==> src/rtl/int_req_latch_pkg.sv <==
// Shared definitions for the interrupt request latch: FSM encoding and default vectors.
package int_req_latch_pkg;

    typedef enum logic [1:0] {
        IDLE = 2'b00,
        REQ  = 2'b01,
        SVC  = 2'b10
    } state_t;

    localparam logic [15:0] DEF_NMI_VEC = 16'hFFFA;
    localparam logic [15:0] DEF_IRQ_VEC = 16'hFFFE;

endpackage

==> src/rtl/int_req_latch_sat_cnt.sv <==
// Saturating up-counter with synchronous clear; clear beats increment.
module sat_cnt #(
    parameter int W = 8
) (
    input  logic         clk,
    input  logic         rst,
    input  logic         inc,
    input  logic         clr,
    output logic [W-1:0] cnt
);

    // Count up on inc, stick at all ones, clear or reset to zero.
    always_ff @(posedge clk) begin
        if (!rst) begin
            cnt <= '0;
        end else if (clr) begin
            cnt <= '0;
        end else if (inc && (cnt != {W{1'b1}})) begin
            cnt <= cnt + W'(1);
        end
    end

endmodule

==> src/rtl/int_req_latch.sv <==
// Latches the NMI pulse, merges it with the masked IRQ level, raises one
// prioritized request to the core and tracks the ack/done service window.
module int_req_latch
    import int_req_latch_pkg::*;
#(
    parameter logic [15:0] NMI_VEC = DEF_NMI_VEC,
    parameter logic [15:0] IRQ_VEC = DEF_IRQ_VEC,
    parameter int          CNT_W   = 8
) (
    input  logic             clk,
    input  logic             rst,
    input  logic             nmi_pls,
    input  logic             irq_n,
    input  logic             irq_msk,
    input  logic             int_ack,
    input  logic             int_done,
    input  logic             lost_clr,
    output logic             int_req,
    output logic             int_nmi,
    output logic [15:0]      vec,
    output logic             spur,
    output logic [CNT_W-1:0] lost_cnt
);

    state_t state, state_nxt;
    logic   nmi_pend;
    logic   svc_nmi;
    logic   irq_act;
    logic   any_src;
    logic   take;
    logic   nmi_clr;
    logic   lost_inc;

    assign irq_act  = ~irq_n & ~irq_msk;
    assign any_src  = nmi_pend | irq_act;
    // An ack only counts while a request is actually outstanding.
    assign take     = (state == REQ) & int_ack;
    assign nmi_clr  = take & nmi_pend;
    // A pulse arriving while the old NMI is consumed this cycle is not lost.
    assign lost_inc = nmi_pls & nmi_pend & ~nmi_clr;

    // State register.
    always_ff @(posedge clk) begin
        if (!rst) begin
            state <= IDLE;
        end else begin
            state <= state_nxt;
        end
    end

    // Next-state and request outputs; NMI wins selection while requesting.
    always_comb begin
        state_nxt = state;
        int_req   = 1'b0;
        int_nmi   = 1'b0;
        case (state)
            IDLE: begin
                if (any_src) state_nxt = REQ;
            end
            REQ: begin
                int_req = 1'b1;
                int_nmi = nmi_pend;
                if (int_ack) begin
                    state_nxt = SVC;
                end else if (!any_src) begin
                    state_nxt = IDLE;
                end
            end
            SVC: begin
                int_nmi = svc_nmi;
                if (int_done) state_nxt = IDLE;
            end
            default: state_nxt = IDLE;
        endcase
    end

    // NMI pending flag; a new pulse survives a coincident clear.
    always_ff @(posedge clk) begin
        if (!rst) begin
            nmi_pend <= 1'b0;
        end else begin
            nmi_pend <= nmi_pls | (nmi_pend & ~nmi_clr);
        end
    end

    // Capture the serviced source at ack; spur flags an ack with nothing to serve.
    always_ff @(posedge clk) begin
        if (!rst) begin
            vec     <= IRQ_VEC;
            svc_nmi <= 1'b0;
            spur    <= 1'b0;
        end else begin
            spur <= take & ~any_src;
            if (take) begin
                vec     <= nmi_pend ? NMI_VEC : IRQ_VEC;
                svc_nmi <= nmi_pend;
            end
        end
    end

    sat_cnt #(.W(CNT_W)) u_lost (
        .clk (clk),
        .rst (rst),
        .inc (lost_inc),
        .clr (lost_clr),
        .cnt (lost_cnt)
    );

endmodule

==> config.mk <==
export PLATFORM = asap7
export DESIGN_NAME = int_req_latch
export DESIGN_NICKNAME = d
export VERILOG_FILES = /design/src/rtl/int_req_latch_pkg.sv /design/src/rtl/int_req_latch_sat_cnt.sv /design/src/rtl/int_req_latch.sv
export SDC_FILE = /design/constraint.sdc
export NUM_CORES = 1
export LEC_CHECK = 0
export BUFFER_PORTS_ARGS = -buffer_cell BUFx2_ASAP7_75t_R
export CAP_MARGIN = 20
export CELL_PAD_IN_SITES_DETAIL_PLACEMENT = 1
export CELL_PAD_IN_SITES_GLOBAL_PLACEMENT = 2
export CORE_ASPECT_RATIO = 0.8
export CORE_UTILIZATION = 31
export CORNER = BC
export CTS_CLUSTER_SIZE = 40
export DETAILED_ROUTE_END_ITERATION = 16
export GPL_ROUTABILITY_DRIVEN = 1
export HOLD_SLACK_MARGIN = 8.0
export PLACE_DENSITY_LB_ADDON = 0.1
export SYNTH_ARGS = -nofsm -noshare
export SYNTH_HDL_FRONTEND = slang
export SYNTH_SLANG_ARGS = --single-unit
==> constraint.sdc <==
# times in ps, capacitances in fF
create_clock -name clk -period 360 [get_ports clk]
set_input_delay 54 -clock clk [delete_from_list [all_inputs] [get_ports clk]]
set_output_delay 54 -clock clk [all_outputs]
set_load 2 [all_outputs]
# After elaboration in Yosys (flattened, before gate mapping)
# Index checks and enable logic that the tools add are counted.
# totals
ff_bits,29
in_bits,8
output_inout_bits,27
elab_cells,39
# op_classes
add_sub_neg,1
n_eq_ne,6
n_mux,8
bitwise,14
reduce_logical,4
# ops
op,count
"8-bit by 1-bit adder with 8-bit output, second input constant",1
2-bit 2-to-1 mux,4
"8-bit inequality test, second input constant",1
1-bit bitwise AND,7
2-bit case mux with 3 select lines,1
1-bit NOT,5
"2-bit inequality test, second input constant",2
3-bit 2-to-1 mux,1
"3-bit inequality test, second input constant",1
3-bit AND reduction,1
"2-bit by 1-bit equality test with 1-bit output, second input constant",1
"2-bit equality test, second input constant",1
2-bit zero test,1
1-bit bitwise OR,2
1-bit case mux with 2 select lines,1
2-bit OR reduction,1
1-bit logical AND,1
1-bit 2-to-1 mux,1

# Longest topological paths before layout
# Gate-level depths: netlist of the first run.
# depth
depth_word,6
depth_mapped,4
ltp_nobuf,4

# Modules after synthesis
# Synthesis of the first run repeated with hierarchy kept, for this count alone.
# hier_totals
hier_cells,102
area_unflattened_um2,11.445
# by_module_without_submodules
module,n_inst,cells_per_inst,area_per_inst_um2,seq_area_each_um2
sat_cnt,1,51,6.065,2.333
int_req_latch,1,51,5.380,1.750

# Worst setup path before layout of the first run
# No wires, ideal clock.
# synth_timing
path_type,flip-flop to flip-flop
from,reg state[1]
to,reg u_lost.cnt[0]
setup_time_ps,15.2
t_arrival_ps,155.3
required_time_ps,344.8
slack_ps,189.5
path_stages_with_launch,5
n_path_buf,0
synth_period_minus_slack_ps,170.5
path_cell_list,DFFHQNx1 -> AND2x2 -> AOI211x1 -> NAND3x1 -> AND3x2
# synth_between
elab_chain_cells,6
# synth_lines
item,line,text
from (decl),int_req_latch.sv:25,"state_t state, state_nxt;"
from (signal assigned),int_req_latch.sv:47,state <= state_nxt;
2-bit by 1-bit equality test with 1-bit output,int_req_latch.sv:37,assign take = (state == REQ) & int_ack;
1-bit bitwise AND,int_req_latch.sv:37,
1-bit bitwise AND,int_req_latch.sv:38,assign nmi_clr = take & nmi_pend;
1-bit NOT,int_req_latch.sv:40,assign lost_inc = nmi_pls & nmi_pend & ~nmi_clr;
1-bit bitwise AND,int_req_latch.sv:40,
1-bit logical AND,int_req_latch_sat_cnt.sv:18,end else if (inc && (cnt != {W{1'b1}})) begin
to (signal assigned),int_req_latch_sat_cnt.sv:19,cnt <= cnt + W'(1);
to (decl),int_req_latch_sat_cnt.sv:9,output logic [W-1:0] cnt
# No other way between the ends.
# A chain may end at the register's enable or synchronous reset.

# Worst setup path in the final report of the first run
# layout_timing
from,reg state[0]
to,out int_nmi
# layout_between
elab_chain_cells,2
# layout_lines
item,line,text
2-bit equality test or 2-bit by 1-bit equality test with 1-bit output (tied branches),int_req_latch.sv:56,case (state)
1-bit case mux with 2 select lines *,int_req_latch.sv:56,
to (decl),int_req_latch.sv:19,"output logic int_nmi,"
# Every way passes the cells marked *; elsewhere a longest branch is shown, timed or not.

==> impl_metrics.env, run 1 <==
export IMPL_synth_seq_area_share=0.353
export IMPL_area_growth_pct=18.3
export IMPL_placed_area_um2=13.5
export IMPL_netSwitchingPower_mw=0.0294
export IMPL_cts_setup_buffers=0
export IMPL_grt_setup_unrepaired="false"
export IMPL_final_cell_mix="22 x BUFx2, 16 x INVx1, 14 x TIEHIx1, 14 x DFFHQNx1, 8 x NOR2x1"
export IMPL_async_flop_share=0
export IMPL_clock_skew_final_ps=1.88
export IMPL_post_cts_resized=0
export IMPL_start_util=0.332
export IMPL_core_rowCount=19
export IMPL_end_kind="primary output"
export IMPL_wire_per_inst_um=1.47
export IMPL_irDropWorstVdd_v=0.00156
export IMPL_power_frac_seq=0.577
export IMPL_syn_avg_cell_area_um2=0.117
export IMPL_p_per_area_nw_per_um2=7790
export IMPL_cp_required_ps=306
export IMPL_regArea_um2=4.08
export IMPL_m3_length_um=88
export IMPL_cap_viol_max_count=0
export IMPL_layout_nets=128
export IMPL_fp_coreArea_um2=34.9
export IMPL_layout_drive_gt1_share=0.339
export IMPL_fin_crit_sh=0.565
export IMPL_fmax_ghz=4.92
export IMPL_first_global_vias=859
export IMPL_n_fill_cell=228
export IMPL_synthDistinctLibCells=26
export IMPL_first_iter_violations=12
export IMPL_ios=35
export IMPL_slew_headroom=0.781
export IMPL_cts_buffers=3
export IMPL_combPwrFrac=0.148
export IMPL_multi_input_area_um2=5.54
export IMPL_vias=811
export IMPL_die_h_um=7.47
export IMPL_grt_pass1_wl_um=377
export IMPL_grt_total_usage=0.0456
export IMPL_cts_root_buf="BUFx2"
export IMPL_leakage_nw=7.36
export IMPL_drv_slew=0
export IMPL_synthCells=99
export IMPL_post_drt_via_cell_ratio=5.20
export IMPL_worst_slew_pin_slew_ps=70.1
export IMPL_post_route_min_period_ps=203
export IMPL_clkLatencyLatePin_ps=31
export IMPL_die_w_um=8.83
export IMPL_clkPwrFrac=0.275
export IMPL_setup_viol=0
export IMPL_wl_m2_um=92
export IMPL_p_int_mw=0.0772
export IMPL_cts_sink_count=14
export IMPL_yosys_area_top_type_share=0.353
export IMPL_critical_path_class="register to primary output"
export IMPL_path_delay_family="flip-flops"
export IMPL_htreeDepth=1
export IMPL_yosysTopAreaCell="DFFHQNx1"
export IMPL_grt_overflow=0
export IMPL_path_buf_inv=2
export IMPL_portBuffers=19
export IMPL_dr_max_layer_used="M5"
export IMPL_cts_reportedPaths_clkPinSlew_ps=18
export IMPL_path_max_fanout=6
export IMPL_yosysWarnings=1
export IMPL_fin_tns_setup_ps=0
export IMPL_hold_buffers=0
export IMPL_timing_hold_ws_ps=35.1
export IMPL_ant_nets=0
export IMPL_wl_m4_um=32
export IMPL_critical_path_slowest_cell="DFFHQNx1"
export IMPL_synthTopCellsByArea="DFFHQNx1 35%, BUFx2 10%, INVx1 6.0%"
export IMPL_final_cell_area_um2=13.7
export IMPL_drc_errors=0
export IMPL_critical_path_max_stage_delay_ps=43
export IMPL_die_area_um2=65.9
export IMPL_final_common_cell="BUFx2"
export IMPL_dr_pass1_iters=2
export IMPL_grt_max_degree=9
export IMPL_ys_flop_type="DFFHQNx1"
export IMPL_n_antenna_cell=0
export IMPL_finalHoldViolations=0
export IMPL_cts_tree="done"
export IMPL_status="finished clean"
export IMPL_ys_ff_latch=14
export IMPL_syn_area_um2=11.6
export IMPL_worstHoldPathType="primary input to register"
export IMPL_crit_path_start_kind="register"
export IMPL_clockBufferDepth=2
export IMPL_crit_chain="INVx1 -> AND2x2 -> AO22x1 -> BUFx2"
export IMPL_dp_hpwl_um=189
export IMPL_critPathArrivalTime_ps=149
export IMPL_gp_congestion=0.500
export IMPL_wl_um=229
export IMPL_switching_share=0.276
## metal layers
layer  global-route usage  vias to the layer above
M7                      0                        -
M6                      0                        0
M5                 0.0258                        0
M4                 0.0345                       16
M3                 0.0762                       46
M2                 0.0914                      412
M1                      -                      337
## kinds of logic (layout without fill, tap and decap cells)
group / count (synthesis) / after routing / synth area share
AOI/OAI and AO/OA: 20 / 20 / 0.225
buffers and inverters: 32 / 38 / 0.161
DFF: 14 / 14 / 0.353
other: 2 / 15 / 0.00756
and+or+nand+nor: 31 / 31 / 0.253
## final cells by class
cell class	count	share of cell area
clock buffers	3	0.0160
inverters	16	0.0511
multi-input cells	51	0.405
flip-flops and latches	14	0.298
well taps	38	0.0809
tie cells	15	0.0479
repair buffers	19	0.101
## synth_stat cells, types with 2 or more instances
cell type	count
OA211x2	3
INVx1	16
DFFHQNx1	14
AND2x2	4
NAND2x1	2
OR4x2	2
OA21x2	3
OR3x1	4
AO21x1	3
NOR2x1	8
BUFx2	16
AOI211x1	3
AND3x1	5
OAI21x1	3
AND5x1	2
## worst paths after layout
check	endpoint	from	slack [ps]	cells past startpoint
worst min-delay path	vec[2]$_SDFFE_PN1P_	rst	35	2
worst max register to register	u_lost.cnt[0]$_SDFFE_PP0P_	state[1]$_SDFFE_PN0P_	185	4
worst min register to register	u_lost.cnt[7]$_SDFFE_PP0P_	u_lost.cnt[7]$_SDFFE_PP0P_	46	1
worst max-delay path	int_nmi	state[0]$_SDFFE_PN0P_	157	4
## state kept, by name, indices dropped and copies added (netlist names)
name        flops
nmi_pend        1
spur            1
state           2
svc_nmi         1
u_lost.cnt      8
vec             1
## worst reg2reg max path, delay by kind of cell (launching register included)
kind               cells  stage delay, ps
DFF                    1              54
AOI/OAI and AO/OA      1              37
and+or+nand+nor        3              78
## power by group through the flow
stage	combinational, mW	clock [mW]	sequential, mW
floorplan	0.0156	0	0.0635
global route	0.0168	0.0329	0.0615
global placement	0.0157	0	0.0637
detailed placement	0.0158	0	0.0637
CTS	0.0158	0.0305	0.0615
finish	0.0158	0.0293	0.0615
## metrics by stage
step | cells | util | setup slack [ps] | total power [mW]
5_1_grt | 156 | 0.392 | 149 | 0.111
4_1_cts | 156 | 0.392 | 155 | 0.108
2_1_floorplan | 112 | - | 189 | 0.0791
3_5_place_dp | 153 | 0.386 | 166 | 0.0795
3_3_place_gp | 153 | 0.386 | 169 | 0.0794
6_report | 156 | 0.392 | 157 | 0.107
No activity file was read; power rests on OpenSTA's default activity.
==> run 2, diff against run 1 <==
ABC_AREA = 1   (was not set)
CORE_UTILIZATION = 28   (was 31)
clock period = 160 ps   (was 360 ps; I/O delays follow)
==> impl_metrics.env, run 2 <==
export IMPL_setup_viol=1
export IMPL_dr_pass1_iters=2
export IMPL_n_antenna_cell=0
export IMPL_post_route_min_period_ps=164
export IMPL_clock_skew_final_ps=1.66
export IMPL_irDropWorstVdd_v=0.00351
export IMPL_hold_end="u_lost.cnt[5]$_SDFFE_PP0P_"
export IMPL_layout_nets=158
export IMPL_leakage_nw=11.1
export IMPL_async_flop_share=0
export IMPL_holdCritStartpoint="lost_clr"
export IMPL_area_growth_pct=26.5
export IMPL_grt_total_usage=0.0419
export IMPL_path_max_fanout=2
export IMPL_synthCells=116
export IMPL_fin_crit_sh=1.02
export IMPL_finalPower_mw=0.285
export IMPL_clkLatencyLatePin_ps=31
export IMPL_start_util=0.286
export IMPL_synth_most_common_cell="INVx1"
export IMPL_finalHoldViolations=0
export IMPL_status="finished, violations left"
export IMPL_synthTopCellsByArea="DFFHQNx1 29%, BUFx2 8.3%, XOR2x2 6.9%"
export IMPL_fmax_ghz=6.11
export IMPL_crit_chain="BUFx6f -> AND3x1 -> AO21x1 -> BUFx3"
export IMPL_switching_share=0.309
export IMPL_final_util=0.362
export IMPL_critical_path_slowest_cell="DFFHQNx2"
export IMPL_grt_max_degree=9
export IMPL_grt_setup_unrepaired="true"
export IMPL_reg2reg_to="u_lost.cnt[5]$_SDFFE_PP0P_"
export IMPL_netSwitchingPower_mw=0.0881
export IMPL_worstHoldPathType="primary input to register"
export IMPL_final_common_cell="BUFx2"
export IMPL_grt_pass1_wl_um=429
export IMPL_drv_slew=0
export IMPL_r2r_start="state[0]$_SDFFE_PN0P_"
export IMPL_cts_reportedPaths_clkPinSlew_ps=18
export IMPL_first_iter_violations=18
export IMPL_critical_path_class="register to primary output"
export IMPL_die_w_um=9.91
export IMPL_layout_drive_gt1_share=0.432
export IMPL_power_frac_seq=0.502
export IMPL_grt_overflow=0
export IMPL_synthDistinctLibCells=23
export IMPL_ys_flop_type="DFFHQNx1"
export IMPL_whs_path_depth=4
export IMPL_yosysTopAreaCell="DFFHQNx1"
export IMPL_slew_headroom=0.789
export IMPL_wire_per_inst_um=1.31
export IMPL_p_int_mw=0.197
export IMPL_m3_length_um=99
export IMPL_wl_um=254
export IMPL_setup_ws_ps=-3.54
export IMPL_violations="negative setup slack"
export IMPL_combPwrFrac=0.265
export IMPL_htreeDepth=1
export IMPL_syn_area_um2=14.0
export IMPL_final_cell_area_um2=17.7
export IMPL_path_buf_inv=2
export IMPL_synth_seq_area_share=0.291
export IMPL_first_global_vias=987
export IMPL_ant_nets=0
export IMPL_die_area_um2=82.6
export IMPL_syn_avg_cell_area_um2=0.121
export IMPL_r2r_slack_ps=3
export IMPL_cts_root_buf="BUFx2"
export IMPL_dp_hpwl_um=220
export IMPL_ios=35
export IMPL_ys_ff_latch=14
export IMPL_wl_m4_um=28
export IMPL_wl_m2_um=110
export IMPL_cp_required_ps=136
export IMPL_path_delay_family="flip-flops"
export IMPL_reg2reg_depth=7
export IMPL_clockBufferDepth=2
export IMPL_cap_viol_max_count=0
export IMPL_die_h_um=8.33
export IMPL_post_drt_via_cell_ratio=4.68
export IMPL_yosys_area_top_type_share=0.291
export IMPL_p_per_area_nw_per_um2=16100
export IMPL_critical_path_max_stage_delay_ps=50
export IMPL_fp_coreArea_um2=49.0
export IMPL_regMostFlops="u_lost.cnt"
export IMPL_crit_path_start_kind="register"
export IMPL_synthTopCellsByCount="18 x INVx1, 16 x BUFx2, 14 x DFFHQNx1, 9 x NAND2x1"
export IMPL_gp_congestion=0.508
export IMPL_cts_tree="done"
export IMPL_yosysWarnings=1
export IMPL_reg_top3="u_lost.cnt x8, state x2"
export IMPL_drc_errors=0
export IMPL_placed_area_um2=17.0
export IMPL_core_rowCount=23
export IMPL_cts_sink_count=14
export IMPL_cts_buffers=3
export IMPL_final_cell_mix="22 x BUFx2, 17 x INVx1, 14 x TIEHIx1, 11 x DFFHQNx1, 11 x BUFx3"
export IMPL_worst_slew_pin_slew_ps=67.4
export IMPL_portBuffers=19
export IMPL_vias=907
export IMPL_critPathArrivalTime_ps=140
export IMPL_largest_reg_flops=8
export IMPL_end_kind="primary output"
export IMPL_clkPwrFrac=0.233
-- run 2: layout make-up --
cell class / instances / area [um2]
Clock buffer: 3 / 0.219
Tie cell: 15 / 0.656
Inverter: 21 / 1.01
Tap cell: 46 / 1.34
Sequential cell: 14 / 4.13
Timing Repair Buffer: 32 / 2.64
Fill cell: 316 / 31.2
Multi-Input combinational cell: 63 / 7.76
-- run 2: logic make-up after synthesis --
kind of cell | Yosys count | synth area share
buffers and inverters | 37 | 0.154
and+or+nand+nor | 36 | 0.308
AOI/OAI and AO/OA | 21 | 0.173
DFF | 14 | 0.291
xor gates and xnor gates | 6 | 0.0686
other | 2 | 0.00624
-- run 2: worst max path at each step --
stage                                     from                         end  slack [ps]  depth (start not counted)
finish                   state[0]$_SDFFE_PN0P_                     int_nmi          -4                          4
CTS                      state[0]$_SDFFE_PN0P_                     int_nmi          -5                          4
global placement    u_lost.cnt[3]$_SDFFE_PP0P_  u_lost.cnt[5]$_SDFFE_PP0P_          10                          6
detailed placement  u_lost.cnt[3]$_SDFFE_PP0P_  u_lost.cnt[5]$_SDFFE_PP0P_           6                          6
floorplan                state[0]$_SDFFE_PN0P_  u_lost.cnt[5]$_SDFFE_PP0P_          -9                          6
global route             state[0]$_SDFFE_PN0P_                     int_nmi          -9                          4
-- run 2: power by group through the flow --
stage / logic, mW / clock network, mW / registers (mW)
final: 0.0756 / 0.0664 / 0.143
after global routing: 0.0798 / 0.0737 / 0.143
after CTS: 0.0732 / 0.0702 / 0.143
after detailed placement: 0.0667 / 0 / 0.147
after global placement: 0.0666 / 0 / 0.147
after floorplan: 0.0537 / 0 / 0.149
-- run 2: what timing repair did --
| item | in CTS | in global routing |
|---|---|---|
| gates resized for setup | 4 | 3 |
| endpoints found under the setup margin | 2 | 2 |
| setup buffers | 3 | 1 |
| hold buffers | 1 | 0 |
| hold endpoints to repair | 1 | 0 |
-- run 2: worst register-to-register path: stages, from the launching register on --
cell,delay [ps]
DFFHQNx2,50
INVx4,10
BUFx3,16
NAND3x2,9
NAND3x2,17
NOR2x2,20
AND2x4,22
NOR2x2,7
-- run 2: per-layer routing --
metal / vias to the layer above / GRT usage / part of all wire
M1: 388 / - / -
M2: 464 / 0.0911 / 0.43
M3: 41 / 0.0694 / 0.39
M4: 14 / 0.0269 / 0.11
M5: 0 / 0.0201 / 0.059
M6: 0 / 0 / 0
M7: - / 0 / 0
-- run 2: through the flow --
step / std cells / setup slack, ps / hold slack (ps) / TNS (ps)
3_5_place_dp: 187 / 6.36 / 39.4 / 0
3_3_place_gp: 187 / 10.5 / 39.2 / 0
4_1_cts: 193 / -5.07 / 11.2 / -5.07
2_1_floorplan: 129 / -8.76 / 33.7 / -22.4
5_1_grt: 194 / -8.95 / 11.3 / -12.3
6_report: 194 / -3.54 / 12.0 / -3.54
